--- src/rtl/div_sched.sv ---
`default_nettype none
// ============================================================================
// Module   : div_sched
// Purpose  : Round-robin front end that shares one iterative unsigned divider
//            among NREQ requesters. Grants one request at a time, converts
//            signed operands to magnitudes, runs the divider start/done
//            handshake, answers divide-by-zero locally, sign-corrects the
//            result and aborts a hung divider via a watchdog.
// Ports    : clk, rst_n            clock, asynchronous active-low reset
//            req_valid/req_ready   per-requester request / one-hot accept pulse
//            req_signed            per-requester signed-division flag
//            req_dividend/divisor  packed operands, requester i at [i*WIDTH +: WIDTH]
//            resp_valid/id         one-cycle result pulse and owner index
//            resp_quotient/rem     final results (held while resp_valid = 0)
//            resp_err              0 ok, 1 divide-by-zero, 2 timeout
//            div_start/dividend/divisor   request side of the shared divider
//            div_quotient/remainder/done  completion side of the shared divider
// Revision : 1.0  initial release
// ============================================================================
module div_sched #(
  parameter int WIDTH   = 32,
  parameter int NREQ    = 4,
  parameter int TIMEOUT = 64
) (
  input  logic                     clk,
  input  logic                     rst_n,
  input  logic [NREQ-1:0]          req_valid,
  output logic [NREQ-1:0]          req_ready,
  input  logic [NREQ-1:0]          req_signed,
  input  logic [NREQ*WIDTH-1:0]    req_dividend,
  input  logic [NREQ*WIDTH-1:0]    req_divisor,
  output logic                     resp_valid,
  output logic [$clog2(NREQ)-1:0]  resp_id,
  output logic [WIDTH-1:0]         resp_quotient,
  output logic [WIDTH-1:0]         resp_remainder,
  output logic [1:0]               resp_err,
  output logic                     div_start,
  output logic [WIDTH-1:0]         div_dividend,
  output logic [WIDTH-1:0]         div_divisor,
  input  logic [WIDTH-1:0]         div_quotient,
  input  logic [WIDTH-1:0]         div_remainder,
  input  logic                     div_done
);

  localparam int IDW = $clog2(NREQ);
  localparam int WDW = $clog2(TIMEOUT + 1);

  localparam logic [2:0] S_IDLE = 3'd0;
  localparam logic [2:0] S_ZCHK = 3'd1;
  localparam logic [2:0] S_WAIT = 3'd2;
  localparam logic [2:0] S_FIX  = 3'd3;
  localparam logic [2:0] S_RESP = 3'd4;

  localparam logic [1:0] ERR_OK   = 2'd0;
  localparam logic [1:0] ERR_DIV0 = 2'd1;
  localparam logic [1:0] ERR_TMO  = 2'd2;

  logic [2:0]       state_q, state_d;
  logic [IDW-1:0]   ptr_q, ptr_d;
  logic [IDW-1:0]   id_q, id_d;
  logic             sgn_q, sgn_d;
  logic [WIDTH-1:0] dvd_q, dvd_d;      // original operands as presented
  logic [WIDTH-1:0] dvs_q, dvs_d;
  logic [WIDTH-1:0] quo_q, quo_d;      // raw divider results
  logic [WIDTH-1:0] rem_q, rem_d;
  logic [WDW-1:0]   wdog_q, wdog_d;
  logic [IDW-1:0]   resp_id_q, resp_id_d;
  logic [WIDTH-1:0] resp_quo_q, resp_quo_d;
  logic [WIDTH-1:0] resp_rem_q, resp_rem_d;
  logic [1:0]       resp_err_q, resp_err_d;

  logic             grant_any;
  logic [IDW-1:0]   grant_idx;
  logic             dvd_neg, dvs_neg, dvs_zero, wdog_expired;
  logic [WIDTH-1:0] mag_dvd, mag_dvs;

  // Round-robin search: first asserted request strictly after the last winner.
  always_comb begin
    grant_any = 1'b0;
    grant_idx = '0;
    for (int k = 1; k <= NREQ; k++) begin
      if (!grant_any && req_valid[(int'(ptr_q) + k) % NREQ]) begin
        grant_any = 1'b1;
        grant_idx = IDW'((int'(ptr_q) + k) % NREQ);
      end
    end
  end

  assign dvd_neg  = sgn_q & dvd_q[WIDTH-1];
  assign dvs_neg  = sgn_q & dvs_q[WIDTH-1];
  assign mag_dvd  = dvd_neg ? (~dvd_q + 1'b1) : dvd_q;
  assign mag_dvs  = dvs_neg ? (~dvs_q + 1'b1) : dvs_q;
  assign dvs_zero = (dvs_q == '0);
  // wdog_q is 0 in the first WAIT cycle, so this fires on the last WAIT cycle
  // and RESP lands exactly TIMEOUT cycles after div_start.
  assign wdog_expired = (wdog_q == WDW'(TIMEOUT - 2));

  // State register
  always_ff @(posedge clk or negedge rst_n) begin
    if (!rst_n) begin
      state_q    <= S_IDLE;
      ptr_q      <= IDW'(NREQ - 1);
      id_q       <= '0;
      sgn_q      <= 1'b0;
      dvd_q      <= '0;
      dvs_q      <= '0;
      quo_q      <= '0;
      rem_q      <= '0;
      wdog_q     <= '0;
      resp_id_q  <= '0;
      resp_quo_q <= '0;
      resp_rem_q <= '0;
      resp_err_q <= ERR_OK;
    end else begin
      state_q    <= state_d;
      ptr_q      <= ptr_d;
      id_q       <= id_d;
      sgn_q      <= sgn_d;
      dvd_q      <= dvd_d;
      dvs_q      <= dvs_d;
      quo_q      <= quo_d;
      rem_q      <= rem_d;
      wdog_q     <= wdog_d;
      resp_id_q  <= resp_id_d;
      resp_quo_q <= resp_quo_d;
      resp_rem_q <= resp_rem_d;
      resp_err_q <= resp_err_d;
    end
  end

  // Next-state logic
  always_comb begin
    state_d = state_q;
    case (state_q)
      S_IDLE: if (grant_any) state_d = S_ZCHK;
      S_ZCHK: state_d = dvs_zero ? S_RESP : S_WAIT;
      S_WAIT: begin
        if (div_done)          state_d = S_FIX;
        else if (wdog_expired) state_d = S_RESP;
      end
      S_FIX:   state_d = S_RESP;
      S_RESP:  state_d = S_IDLE;
      default: state_d = S_IDLE;
    endcase
  end

  // Datapath next values
  always_comb begin
    ptr_d      = ptr_q;
    id_d       = id_q;
    sgn_d      = sgn_q;
    dvd_d      = dvd_q;
    dvs_d      = dvs_q;
    quo_d      = quo_q;
    rem_d      = rem_q;
    wdog_d     = wdog_q;
    resp_id_d  = resp_id_q;
    resp_quo_d = resp_quo_q;
    resp_rem_d = resp_rem_q;
    resp_err_d = resp_err_q;
    case (state_q)
      S_IDLE: begin
        if (grant_any) begin
          ptr_d = grant_idx;
          id_d  = grant_idx;
          sgn_d = req_signed[grant_idx];
          dvd_d = req_dividend[int'(grant_idx)*WIDTH +: WIDTH];
          dvs_d = req_divisor[int'(grant_idx)*WIDTH +: WIDTH];
        end
      end
      S_ZCHK: begin
        if (dvs_zero) begin
          resp_id_d  = id_q;
          resp_quo_d = '1;
          resp_rem_d = dvd_q;
          resp_err_d = ERR_DIV0;
        end else begin
          wdog_d = '0;
        end
      end
      S_WAIT: begin
        wdog_d = wdog_q + WDW'(1);
        if (div_done) begin
          quo_d = div_quotient;
          rem_d = div_remainder;
        end else if (wdog_expired) begin
          resp_id_d  = id_q;
          resp_quo_d = '0;
          resp_rem_d = '0;
          resp_err_d = ERR_TMO;
        end
      end
      S_FIX: begin
        // Most-negative / -1 wraps back to most-negative on its own.
        resp_id_d  = id_q;
        resp_quo_d = (dvd_neg ^ dvs_neg) ? (~quo_q + 1'b1) : quo_q;
        resp_rem_d = dvd_neg ? (~rem_q + 1'b1) : rem_q;
        resp_err_d = ERR_OK;
      end
      default: ;
    endcase
  end

  // Output logic
  always_comb begin
    req_ready    = '0;
    div_start    = 1'b0;
    div_dividend = '0;
    div_divisor  = '0;
    resp_valid   = 1'b0;
    // Gated by rst_n so no acceptance is signalled while held in reset.
    if (state_q == S_IDLE && grant_any && rst_n) req_ready[grant_idx] = 1'b1;
    if ((state_q == S_ZCHK && !dvs_zero) || state_q == S_WAIT) begin
      div_dividend = mag_dvd;
      div_divisor  = mag_dvs;
    end
    if (state_q == S_ZCHK && !dvs_zero) div_start = 1'b1;
    if (state_q == S_RESP) resp_valid = 1'b1;
  end

  assign resp_id        = resp_id_q;
  assign resp_quotient  = resp_quo_q;
  assign resp_remainder = resp_rem_q;
  assign resp_err       = resp_err_q;

endmodule
`default_nettype wire

--- config.mk ---
export PLATFORM = ihp-sg13g2
export DESIGN_NAME = div_sched
export DESIGN_NICKNAME = d
export VERILOG_FILES = /design/src/rtl/div_sched.sv
export SDC_FILE = /design/constraint.sdc
export NUM_CORES = 1
export LEC_CHECK = 0
export BUFFER_PORTS_ARGS = -buffer_cell sg13g2_buf_2
export CORE_MARGIN = 24
export CORE_UTILIZATION = 48
export DETAILED_ROUTE_END_ITERATION = 6
export GPL_TIMING_DRIVEN = 1
export PLACE_DENSITY_LB_ADDON = 0.08
export SLEW_MARGIN = 25
export SYNTH_ARGS = -nofsm -noshare
export SYNTH_HDL_FRONTEND = slang
export SYNTH_SLANG_ARGS = --single-unit
--- constraint.sdc ---
create_clock -name clk -period 1.8 [get_ports clk]
set_clock_uncertainty 0.2 [all_clocks]
set_input_delay 0.45 -clock clk [delete_from_list [all_inputs] [get_ports clk]]
set_output_delay 0.45 -clock clk [all_outputs]
set_load 0.005 [all_outputs]
Yosys cells after proc, flatten, opt, wreduce, memory -nomap -nowiden
Index checks and enable logic that the tools add are counted.
{"block": "classes", "bitwise_logic": 11, "div_mod_pow": 0, "n_lt_le_gt_ge": 6, "shift": 2, "muxes": 54, "n_eq_ne": 11, "multipliers": 0, "reduce_logical": 25, "addsub": 9}
{"operator": "$mux 32", "count": 10}
{"operator": "$shiftx 128x8->32", "count": 2}
{"operator": "$pmux 32 s3", "count": 2}
{"operator": "$add 32x1->32 const B", "count": 4}
{"operator": "$not 32->32", "count": 4}
{"operator": "$logic_not 32->1", "count": 1}
{"operator": "$mux 2", "count": 10}
{"operator": "$lt 3x4->1 const B", "count": 4}
{"operator": "$mux 1", "count": 16}
{"operator": "$pmux 7 s2", "count": 1}
{"operator": "$mux 3", "count": 4}
{"operator": "$pmux 2 s3", "count": 2}
{"operator": "$pmux 3 s4", "count": 1}
{"operator": "$bmux 1 s2", "count": 5}
{"operator": "$ne 2x2->1 const B", "count": 5}
{"operator": "$reduce_and 2->1", "count": 4}
{"operator": "$reduce_or 2->1", "count": 4}
{"operator": "$add 7x1->7 const B", "count": 1}
{"operator": "$eq 7x6->1 const B", "count": 1}
{"operator": "$logic_and 1x1->1", "count": 7}
{"operator": "$mux 7", "count": 1}
{"operator": "$eq 3x2->1 const B", "count": 2}
{"operator": "$add 2x1->2 const B", "count": 2}
{"operator": "$add 2x2->2 const B", "count": 2}
{"operator": "other kinds (16)", "count": 23}
{"block": "word_totals", "latchBits": 0, "output_inout_bits": 138, "ff_bits": 211, "ram_bits": 0, "romBits": 0, "n_memories": 0, "elab_cells": 131}

Logic depth before layout (Yosys ltp)
Gate-level depths: netlist (run 1).
{"block": "logic_depth", "ltp_word": 21, "depth_mapped": 11, "mapped_depth_nobuf": 7}

Least setup slack after synthesis (run 1)
No wires, ideal clock.
{"block": "synth_timing", "kind": "input-to-output", "start": "input req_valid[2]", "end": "output req_ready[0]", "required_time_ns": 1.150, "n_path_buf": 3, "path_stages": 8, "path_slack_ns": -0.171, "t_arrival_ns": 1.321, "path_cell_list": "nand2b_1 -> nand3_1 -> a21oi_1 -> buf_1 -> buf_1 -> buf_1 -> inv_1 -> nor2_1"}
{"block": "synth_via", "elab_chain_cells": 18}
{"element": "start, declared", "line_no": "27", "source": "input logic [NREQ-1:0] req_valid,"}
{"element": "$bmux 1 s2", "line_no": "82", "source": "if (!grant_any && req_valid[(int'(ptr_q) + k) % NREQ]) begin"}
{"element": "$mux 1 (implied by the code) (2 in series)", "line_no": "82"}
{"element": "$mux 1", "line_no": "82"}
{"element": "$logic_not 1->1", "line_no": "82"}
{"element": "$logic_and 1x1->1", "line_no": "82"}
{"element": "$mux 1", "line_no": "82"}
{"element": "$logic_not 1->1", "line_no": "82"}
{"element": "$logic_and 1x1->1", "line_no": "82"}
{"element": "$mux 1", "line_no": "82"}
{"element": "$logic_not 1->1", "line_no": "82"}
{"element": "$logic_and 1x1->1", "line_no": "82"}
{"element": "$mux 2", "line_no": "82"}
{"element": "$lt 2x3->1 (implied by the code) / $ge 2x1->1 (equally long branches)", "line_no": "212", "source": "if (state_q == S_IDLE && grant_any && rst_n) req_ready[grant_idx] = 1'b1;"}
{"element": "$logic_and 1x1->1 (implied by the code)", "line_no": "212"}
{"element": "$mux 1 (implied by the code)", "line_no": "212"}
{"element": "$demux 1 s2", "line_no": "212"}
{"element": "$mux 4 *", "line_no": "212"}
{"element": "end, declared", "line_no": "28", "source": "output logic [NREQ-1:0] req_ready,"}
Every way passes the cells marked *; elsewhere a longest branch is shown, timed or not. The select of a mux whose other input is x is not followed.

Final worst setup path (run 1)
{"block": "layout_timing", "start": "register dvs_q[1]", "end": "output div_dividend[10]"}
{"block": "layout_via", "elab_chain_cells": 5}
{"element": "start, declared", "line_no": "63", "source": "logic [WIDTH-1:0] dvs_q, dvs_d;"}
{"element": "start signal, assigned", "line_no": "120", "source": "dvs_q <= dvs_d;"}
{"element": "$logic_not 32->1", "line_no": "93", "source": "assign dvs_zero = (dvs_q == '0);"}
{"element": "$logic_not 1->1", "line_no": "213", "source": "if ((state_q == S_ZCHK && !dvs_zero) || state_q == S_WAIT) begin"}
{"element": "$logic_and 1x1->1", "line_no": "213"}
{"element": "$logic_or 1x1->1", "line_no": "213"}
{"element": "$mux 32", "line_no": "213"}
{"element": "end, declared", "line_no": "38", "source": "output logic [WIDTH-1:0] div_dividend,"}
No other way between the ends.

==> results.cfg, run 1 <==
[logic_synthesis]
yosysUniqueCellTypes = 35
ys_seq_area_share_pct = 42.6
post_synth_instance_area_um2 = 24300
yosys_warnings = 1
synth_compound_gate_area_share_pct = 14.6
yosys_register_bits = 211
postSynthAreaPerCell_um2 = 16.2
synthesis.nets = 1833
dominant_combinational_cell_family_by_area_after_synthesis = multiplexers
synth_simple_gate_area_share_pct = 14.3
synthCells = 1502
dominantRegCellSynth = dfrbpq_1
synth.area.mux_share_pct = 14.9
synth-xor-area-share_pct = 6.22

[critical_path]
endpoint_kind = output pin
critical_path.cell_chain = or4_1 -> nor4_2 -> and4_1 -> a21o_2 -> buf_16 -> buf_8 -> nor2_2 -> buf_2
crit_path_max_incr_delay_ps = 220
timing.critical_path.buf_inv = 3
timing.critical_path.slowest_stage_cell = or4_1
reg_to_reg_start = dvs_q[1]
cp-startpoint = dvs_q[1]
timing_worst_setup_path_type = flip-flop to output pin
critPathMaxFanout = 7
critPathLaunchType = flip-flop
arrival_time_at_the_worst_endpoint_ps = 1620
worstPathRequired_ps = 1150
path_delay_family = simple AND/OR/NAND/NOR gates

[clock_network]
numCtsBuffers = 32
clock_slew_seen_by_the_registers_of_the_worst_setup_and_hold_paths_ps = 30
cts_hold_repair.buffers = 0
cts_sinks = 211
max-clock-path-buffers = 3
cts-htree-levels = 2
clock_latency_ps = 310
cts.root.buffer_cell = buf_8
cts_tree = built

[power_and_ir_drop]
worst_ir_drop_on_vdd_v = 0.0122
power.net_switching_w = 0.00939
fin_total_pwr_w = 0.0288
power.share.combinational_pct = 49.8
switching_share_of_total_power_pct = 32.6
power.static_leakage_nw = 1230
share_clk_of_total_power_pct = 13.4
internal_power_w = 0.0194
powerDensity_nw_per_um2 = 848
seq_power_share_pct = 36.8

[sta]
rsz0062_at_grt = true
fin_crit_ps = 2270
fanout_violations = 0
timing.final.max_slew_violations = 0
period_share_pct = 126
worst-slew-pin-transition_ps = 276
relSlewSlack_pct = 89.0
setup_viol = 69
timing.setup.tns_ps = -29130
finalHoldViolCount = 0
post-route-worst-setup-slack_ps = -465
achievable-frequency_ghz = 0.441

[job]
maxCapViolations = 0

[place]
placed_area_um2 = 30700
place_congestion = 0.629
port-buffer-count = 468
detailed_place_hpwl_um = 61800

[finish]
layout.cells.most_common = buf_2
areaGrowthSynthToFinish_pct = 40.0
finish.net_count = 2608
layout.cell_area.non_filler_um2 = 34000
layout_cell_share_with_drive_strength_beyond_1_pct = 33.0
antenna_cells = 0
mostFrequentLayoutCells = buf_2, buf_1, dfrbpq_1

[detailed_routing]
drt_wl_total_um = 74100
highest_layer = Metal5
vias_per_cell = 6.01
detailroute.wirelength.metal4_um = 1860
drc = 0
detailedRoute.firstPassIterationCount = 5
detail_route.iter0.violations = 715
total_length_of_routed_metal3_wires_um = 35500
postRouteAntennaNets = 0
routed-via-count = 13700
route.layer.metal2.wl_um = 36800
drt-wirelength-per-cell_um = 32.6

[global_route]
overflow = 0
track_usage_pct = 12.5
global_route_wire_length_before_repair_um = 107000
number_of_antenna_violations_at_the_first_check_in_global_routing = 0
grt_pass1_vias = 14500
largest_net_degree_at_the_start_of_global_routing = 9

[die]
die_w_um = 273
die_height_um = 273
fp.dieArea_um2 = 74500
placement_rows = 58
num_io_pins = 469
initial_cell_density_of_the_core_pct = 49.3
n_tap_cell = 0
placeableCoreArea_um2 = 49300

[outcome]
violations = negative setup slack
run_status = finished, violations left

[min_path]
min-delay-path-class = flip-flop to flip-flop
worstHoldStart = resp_remainder[8]
==> cells by family after synthesis <==
group,after synthesis
and+or+nand+nor,396
muxes,199
DFF,211
buffers and inverters,232
xor gates and xnor gates,104
AOI/OAI and AO/OA,360
==> worst paths after layout <==
kind | to | slack, ps | depth (start not counted)
worst max register to register | resp_remainder[1] | 10 | 10
worst min-delay path | resp_remainder[8] | 80 | 2
worst max-delay path | div_dividend[10] | -470 | 8
max in group asynchronous | resp_remainder[3] | 530 | 4
worst min register to register | resp_remainder[8] | 80 | 2
min in group asynchronous | dvs_q[22] | 190 | 1
==> registers in the layout, summed over array words and instances (netlist names) <==
name and count:
resp_err 2, dvs_q 32, ptr_q 2, resp_id 2, resp_quotient 32, quo_q 32
sgn_q 1, dvd_q 32, id_q 2, wdog_q 7, rem_q 32, state_q 3
resp_remainder 32
==> area by class of cell <==
class / instances / area (um^2)
Fill cell: 2371 / 15300
Sequential cell: 211 / 10300
Inverter: 107 / 615
Clock buffer: 34 / 1430
Timing Repair Buffer: 866 / 8960
Multi-Input combinational cell: 1059 / 12600
==> stage by stage <==
stage | utilization, % | std cells | setup WS (ps) | hold WS [ps]
after floorplan | - | 1502 | -56.3 | 70.2
after global placement | 62.4 | 2198 | -257 | 72.9
after detailed placement | 62.4 | 2200 | -326 | 78.0
after CTS | 66.4 | 2252 | -462 | 82.6
after global routing | 69.0 | 2277 | -588 | 78.6
final | 69.0 | 2277 | -465 | 82.8
==> cell usage after synthesis (4+ instances only) <==
| cell type | count | area, um^2 |
|---|---|---|
| and2_1 | 11 | 99.8 |
| a21o_1 | 12 | 152 |
| buf_8 | 12 | 283 |
| buf_4 | 5 | 72.6 |
| nor3_1 | 55 | 499 |
| dfrbpq_1 | 211 | 10300 |
| mux2_1 | 199 | 3610 |
| nor2b_1 | 4 | 36.3 |
| or4_1 | 9 | 131 |
| o21ai_1 | 154 | 1400 |
| xor2_1 | 16 | 232 |
| a21oi_1 | 85 | 771 |
| nand2_1 | 79 | 573 |
| xnor2_1 | 88 | 1280 |
| or2_1 | 8 | 72.6 |
| nand3_1 | 19 | 172 |
| a22oi_1 | 100 | 1080 |
| nand2b_1 | 9 | 81.6 |
| buf_2 | 20 | 181 |
| or3_1 | 7 | 88.9 |
| and3_1 | 6 | 76.2 |
| inv_1 | 106 | 577 |
| nor4_2 | 5 | 109 |
| a221oi_1 | 8 | 116 |
| nor2_1 | 139 | 1010 |
| and4_1 | 5 | 72.6 |
| nor4_1 | 22 | 240 |
| buf_1 | 87 | 631 |
| nand4_1 | 13 | 142 |
==> tightest hold or removal path, stage by stage, from the launching register on <==
cell	delay (ps)
dfrbpq_1	170
nand2_1	40
o21ai_1	40
==> power groups by stage <==
| stage | clock network (W) | registers (W) | logic (W) |
|---|---|---|---|
| 6_report | 0.00387 | 0.0106 | 0.0143 |
| 5_1_grt | 0.00405 | 0.0108 | 0.0155 |
| 4_1_cts | 0.00391 | 0.0106 | 0.0129 |
| 3_5_place_dp | 0 | 0.0106 | 0.0125 |
| 3_3_place_gp | 0 | 0.0105 | 0.0123 |
| 2_1_floorplan | 0 | 0.0104 | 0.00711 |
==> routing by layer <==
layer | GRT usage [%] | vias up
Metal4 | 0.320 | 4
Metal5 | 0 | -
Metal1 | - | 6968
Metal3 | 21.9 | 303
Metal2 | 28.5 | 6420
==> repair_timing <==
action	4_1_cts	5_1_grt
gates cloned	0	0
gates resized for setup	48	151
pin swaps	22	65
setup buffers	18	29
endpoints found under the setup margin	118	162
(Power assumes the default switching activity.)
==> run 2: changes to the inputs <==
--- a/config.mk
+++ b/config.mk
@@ -11,6 +11,7 @@
 export DETAILED_ROUTE_END_ITERATION = 6
 export GPL_TIMING_DRIVEN = 1
 export PLACE_DENSITY_LB_ADDON = 0.08
+export SKIP_CTS_REPAIR_TIMING = 1
 export SLEW_MARGIN = 25
 export SYNTH_ARGS = -nofsm -noshare
 export SYNTH_HDL_FRONTEND = slang
==> run 2 against run 1 <==
The flow still finishes with violations (negative setup slack). Via count fell by 0.49%. Die area did not move. Sequential power barely moved. Flip-flop and latch count did not move. Largest power group unchanged. Clock power barely moved. Sequential share of layout area rose by 0.48 points. Power fell by 1.5%. Global-route usage fell by 0.14 points. Critical path type unchanged. First-iteration DRC count rose by 10%. Critical path depth did not move. Wire length fell by 0.86%. Non-clock buffer count fell by 15.
==> results.cfg, run 2 (synthesis gave the netlist of run 1 again) <==
[global_route]
overflow = 0
globalRoutemetal3Util_pct = 21.8
global_route_wire_length_before_repair_um = 105000
track_usage_pct = 12.4
grt_busiest_layer = Metal2
number_of_antenna_violations_at_the_first_check_in_global_routing = 0
globalRoutemetal4Util_pct = 0.238
metal2_usage_pct = 28.1
grt_pass1_vias = 14400
largest_net_degree_at_the_start_of_global_routing = 9

[detailed_routing]
drt-wirelength-per-cell_um = 32.5
total_length_of_routed_metal3_wires_um = 35300
routed-via-count = 13600
drc = 0
detail_route.iter0.violations = 790
vias_per_cell = 6.02
detailedRoute.firstPassIterationCount = 5
postRouteAntennaNets = 0
detailroute.wirelength.metal4_um = 1730
route.layer.metal2.wl_um = 36400
drt_wl_total_um = 73500

[clock_network]
cts-htree-levels = 2
max-clock-path-buffers = 3
clock_slew_seen_by_the_registers_of_the_worst_setup_and_hold_paths_ps = 30
numCtsBuffers = 32
cts.root.buffer_cell = buf_8
clock_latency_ps = 310
cts_sinks = 211
cts_tree = built

[die]
num_io_pins = 469
initial_cell_density_of_the_core_pct = 49.3
fp.dieArea_um2 = 74500
placement_rows = 58
die_height_um = 273
placeableCoreArea_um2 = 49300
n_tap_cell = 0
die_w_um = 273

[min_path]
min-delay-path-class = flip-flop to flip-flop

[place]
place_congestion = 0.629
detailed_place_hpwl_um = 61800
port-buffer-count = 468
placed_area_um2 = 30700
place.detailed.instances = 2200

[sta]
finalHoldViolCount = 0
fanout_violations = 0
timing.final.max_slew_violations = 0
rsz0062_at_grt = true
fin_crit_ps = 2280
relSlewSlack_pct = 88.5
achievable-frequency_ghz = 0.438
setup_viol = 69
worst-slew-pin-transition_ps = 288
period_share_pct = 127
post-route-worst-setup-slack_ps = -482

[critical_path]
critPathLaunchType = flip-flop
timing_worst_setup_path_type = flip-flop to output pin
endpoint_kind = output pin
arrival_time_at_the_worst_endpoint_ps = 1630
worstPathRequired_ps = 1150
critPathMaxFanout = 7

[finish]
final_cell_count_no_fill = 2262
finish.net_count = 2593
mostFrequentLayoutCells = buf_2, buf_1, dfrbpq_1
areaGrowthSynthToFinish_pct = 37.8
layout.cells.most_common = buf_2
antenna_cells = 0
layout.cell_area.non_filler_um2 = 33500
layout_cell_share_with_drive_strength_beyond_1_pct = 31.5

[power_and_ir_drop]
power.static_leakage_nw = 1250
worst_ir_drop_on_vdd_v = 0.0123
powerDensity_nw_per_um2 = 848

[job]
maxCapViolations = 0

[outcome]
violations = negative setup slack
run_status = finished, violations left
run 2: final cells by class:
cell class / instances / area [um^2]
sequential: 211 / 10300
timing repair buffer: 851 / 8570
inverter: 107 / 615
multi-input combinational: 1059 / 12500
fill: 2419 / 15800
clock buffer: 34 / 1430
run 2: metrics by stage:
step / hold slack [ps] / util, % / total power, W / TNS (ps) / setup slack [ps]
final: 81.8 / 67.9 / 0.0284 / -30380 / -482
after global routing: 78.6 / 67.9 / 0.0299 / -38970 / -622
after CTS: 82.6 / 65.3 / 0.0270 / -41250 / -671
after detailed placement: 78.0 / 62.4 / 0.0230 / -20280 / -326
after global placement: 72.9 / 62.4 / 0.0228 / -14880 / -257
after floorplan: 70.2 / - / 0.0175 / -3400 / -56.3
run 2: routing by layer:
| layer | share of wire, % | vias to the layer above |
|---|---|---|
| Metal1 | - | 6932 |
| Metal4 | 2.4 | 4 |
| Metal2 | 49 | 6432 |
| Metal3 | 48 | 260 |
| Metal5 | 0.098 | - |
run 2: worst paths after layout:
check	startpoint	to	slack [ps]	cells past startpoint
max	dvs_q[9]	div_dividend[10]	-480	8
max in group asynchronous	rst_n	rem_q[17]	540	4
min in group asynchronous	rst_n	dvs_q[22]	180	1
max reg2reg	dvs_q[1]	resp_remainder[31]	40	10
min	resp_remainder[8]	resp_remainder[8]	80	2
min reg2reg	resp_remainder[8]	resp_remainder[8]	80	2
run 2: worst max-delay path, stage by stage, from the launching register on:
cell	delay, ps
dfrbpq_2	190
nor4_2	200
and4_1	220
and4_1	200
a21o_2	190
buf_16	120
buf_8	70
nor2_1	40
buf_2	90
run 2: report_power, final:
group	switching (W)	internal [W]
clock network	0.00136	0.00253
registers	0.00105	0.00952
logic	0.00683	0.00709
total	0.00924	0.0191
==> run 3: changes to the inputs <==
--- a/config.mk
+++ b/config.mk
@@ -7,7 +7,7 @@
 export LEC_CHECK = 0
 export BUFFER_PORTS_ARGS = -buffer_cell sg13g2_buf_2
 export CORE_MARGIN = 24
-export CORE_UTILIZATION = 48
+export CORE_UTILIZATION = 35
 export DETAILED_ROUTE_END_ITERATION = 6
 export GPL_TIMING_DRIVEN = 1
 export PLACE_DENSITY_LB_ADDON = 0.08
==> constraint.sdc (replaced) <==
create_clock -name clk -period 2.25 [get_ports clk]
set_clock_uncertainty 0.2 [all_clocks]
set_input_delay 0.5625 -clock clk [delete_from_list [all_inputs] [get_ports clk]]
set_output_delay 0.5625 -clock clk [all_outputs]
set_load 0.005 [all_outputs]
==> run 3 against run 2 <==
Global-route usage shrank 2.5 points. Largest power group unchanged. Sequential power shrank 18%. Critical path type unchanged. Register-to-register slack lost 50 ps. The run still ends with negative setup slack unresolved. Critical endpoint is now div_divisor[20]. Sequential share of layout area grew 1.2 points.
==> results.cfg, run 3 (synthesis gave the netlist of run 1 again) <==
[outcome]
run_status = finished, violations left
violations = negative setup slack

[clock_network]
cts.root.buffer_cell = buf_8
cts-htree-levels = 2
cts_tree = built
max-clock-path-buffers = 3
numCtsBuffers = 32
cts_sinks = 211
clock_slew_seen_by_the_registers_of_the_worst_setup_and_hold_paths_ps = 30
clock_latency_ps = 310

[min_path]
worstHoldStart = resp_remainder[7]
min_delay_path_depth = 2
whs_endpoint = resp_remainder[7]
min-delay-path-class = flip-flop to flip-flop

[global_route]
global_route_wire_length_before_repair_um = 109000
largest_net_degree_at_the_start_of_global_routing = 9
overflow = 0
number_of_antenna_violations_at_the_first_check_in_global_routing = 0
track_usage_pct = 9.92
grt_pass1_vias = 14100

[detailed_routing]
detailedRoute.firstPassIterationCount = 5
postRouteAntennaNets = 0
vias_per_cell = 6.04
drt_wl_total_um = 77400
drt-wirelength-per-cell_um = 35.7
routed-via-count = 13100
detail_route.iter0.violations = 646
drc = 0

[critical_path]
reg_to_reg_start = dvs_q[2]
timing_worst_setup_path_type = flip-flop to output pin
cp-startpoint = dvs_q[9]
cell_count_of_the_worst_reg_to_reg_path = 17
reg2reg_slack_ps = -10
worstReg2RegEnd = resp_remainder[10]
critPathLaunchType = flip-flop
worstPathRequired_ps = 1490
endpoint_kind = output pin
arrival_time_at_the_worst_endpoint_ps = 1700
critPathMaxFanout = 3

[finish]
finish.net_count = 2501
final_core_utilization_pct = 46.9
final_cell_count_no_fill = 2170
layout_cell_share_with_drive_strength_beyond_1_pct = 31.7
layout.cells.most_common = buf_2
antenna_cells = 0
areaGrowthSynthToFinish_pct = 32.7
layout.filler_cells = 4178
mostFrequentLayoutCells = buf_2, dfrbpq_1, buf_1

[place]
port-buffer-count = 468
detailed_place_hpwl_um = 65200
place.detailed.instances = 2102
place_congestion = 0.595

[die]
die_height_um = 311
fp.dieArea_um2 = 96900
initial_cell_density_of_the_core_pct = 35.4
num_io_pins = 469
n_tap_cell = 0
die_w_um = 311
placement_rows = 69
placeableCoreArea_um2 = 68600

[sta]
fin_crit_ps = 2470
achievable-frequency_ghz = 0.405
final.hold.worst_slack_ps = 88.6
setup_viol = 67
finalHoldViolCount = 0
timing.final.max_slew_violations = 0
post-route-worst-setup-slack_ps = -217
relSlewSlack_pct = 85.7
rsz0062_at_grt = true
period_share_pct = 110
worst-slew-pin-transition_ps = 359
timing.setup.tns_ps = -7750
fanout_violations = 0

[power_and_ir_drop]
powerDensity_nw_per_um2 = 682
fin_total_pwr_w = 0.0220
worst_ir_drop_on_vdd_v = 0.0141
power.static_leakage_nw = 2480

[job]
maxCapViolations = 0
[run 3: cell type report]
type,instances,area [um^2],area share (%)
repair buffers,759,7280,22.6
multi-input cells,1059,12500,39.0
inverters,107,595,1.85
clock buffers,34,1430,4.45
flip-flops and latches,211,10300,32.1
[run 3: critical path: stages (launching register included)]
cell      delay, ps
dfrbpq_1        180
nor4_2          220
buf_1           130
nand4_1         190
nor4_2          160
buf_2           140
a21oi_1          80
xnor2_1         130
nor2_1           80
buf_2           100
[run 3: worst max-delay path by stage]
stage	to	slack [ps]	cells after the start
CTS	div_divisor[20]	-410	9
finish	div_divisor[20]	-220	9
floorplan	req_ready[0]	50	8
global route	div_divisor[15]	-370	10
global placement	div_divisor[19]	-60	9
detailed placement	div_divisor[26]	-50	8
[run 3: per-stage QoR]
stage / setup WS [ps] / instance area (um^2)
finish: -217 / 32200
global route: -371 / 32200
CTS: -405 / 31100
detailed placement: -48.4 / 29700
global placement: -58.0 / 29700
floorplan: 53.6 / 24300
[run 3: per-layer routing]
metal	vias to the layer above	track usage [%]	wire length, um
Metal4	0	0	760
Metal5	-	0	0
Metal1	6763	-	-
Metal3	139	17.8	38000
Metal2	6196	22.3	38600
[run 3: report_power, final]
part / total (W) / internal, W / switching [W]
Combinational: 0.0101 / 0.00496 / 0.00517
Clock: 0.00316 / 0.00202 / 0.00113
Sequential: 0.00868 / 0.00762 / 0.00106
Total: 0.0220 / 0.0146 / 0.00736
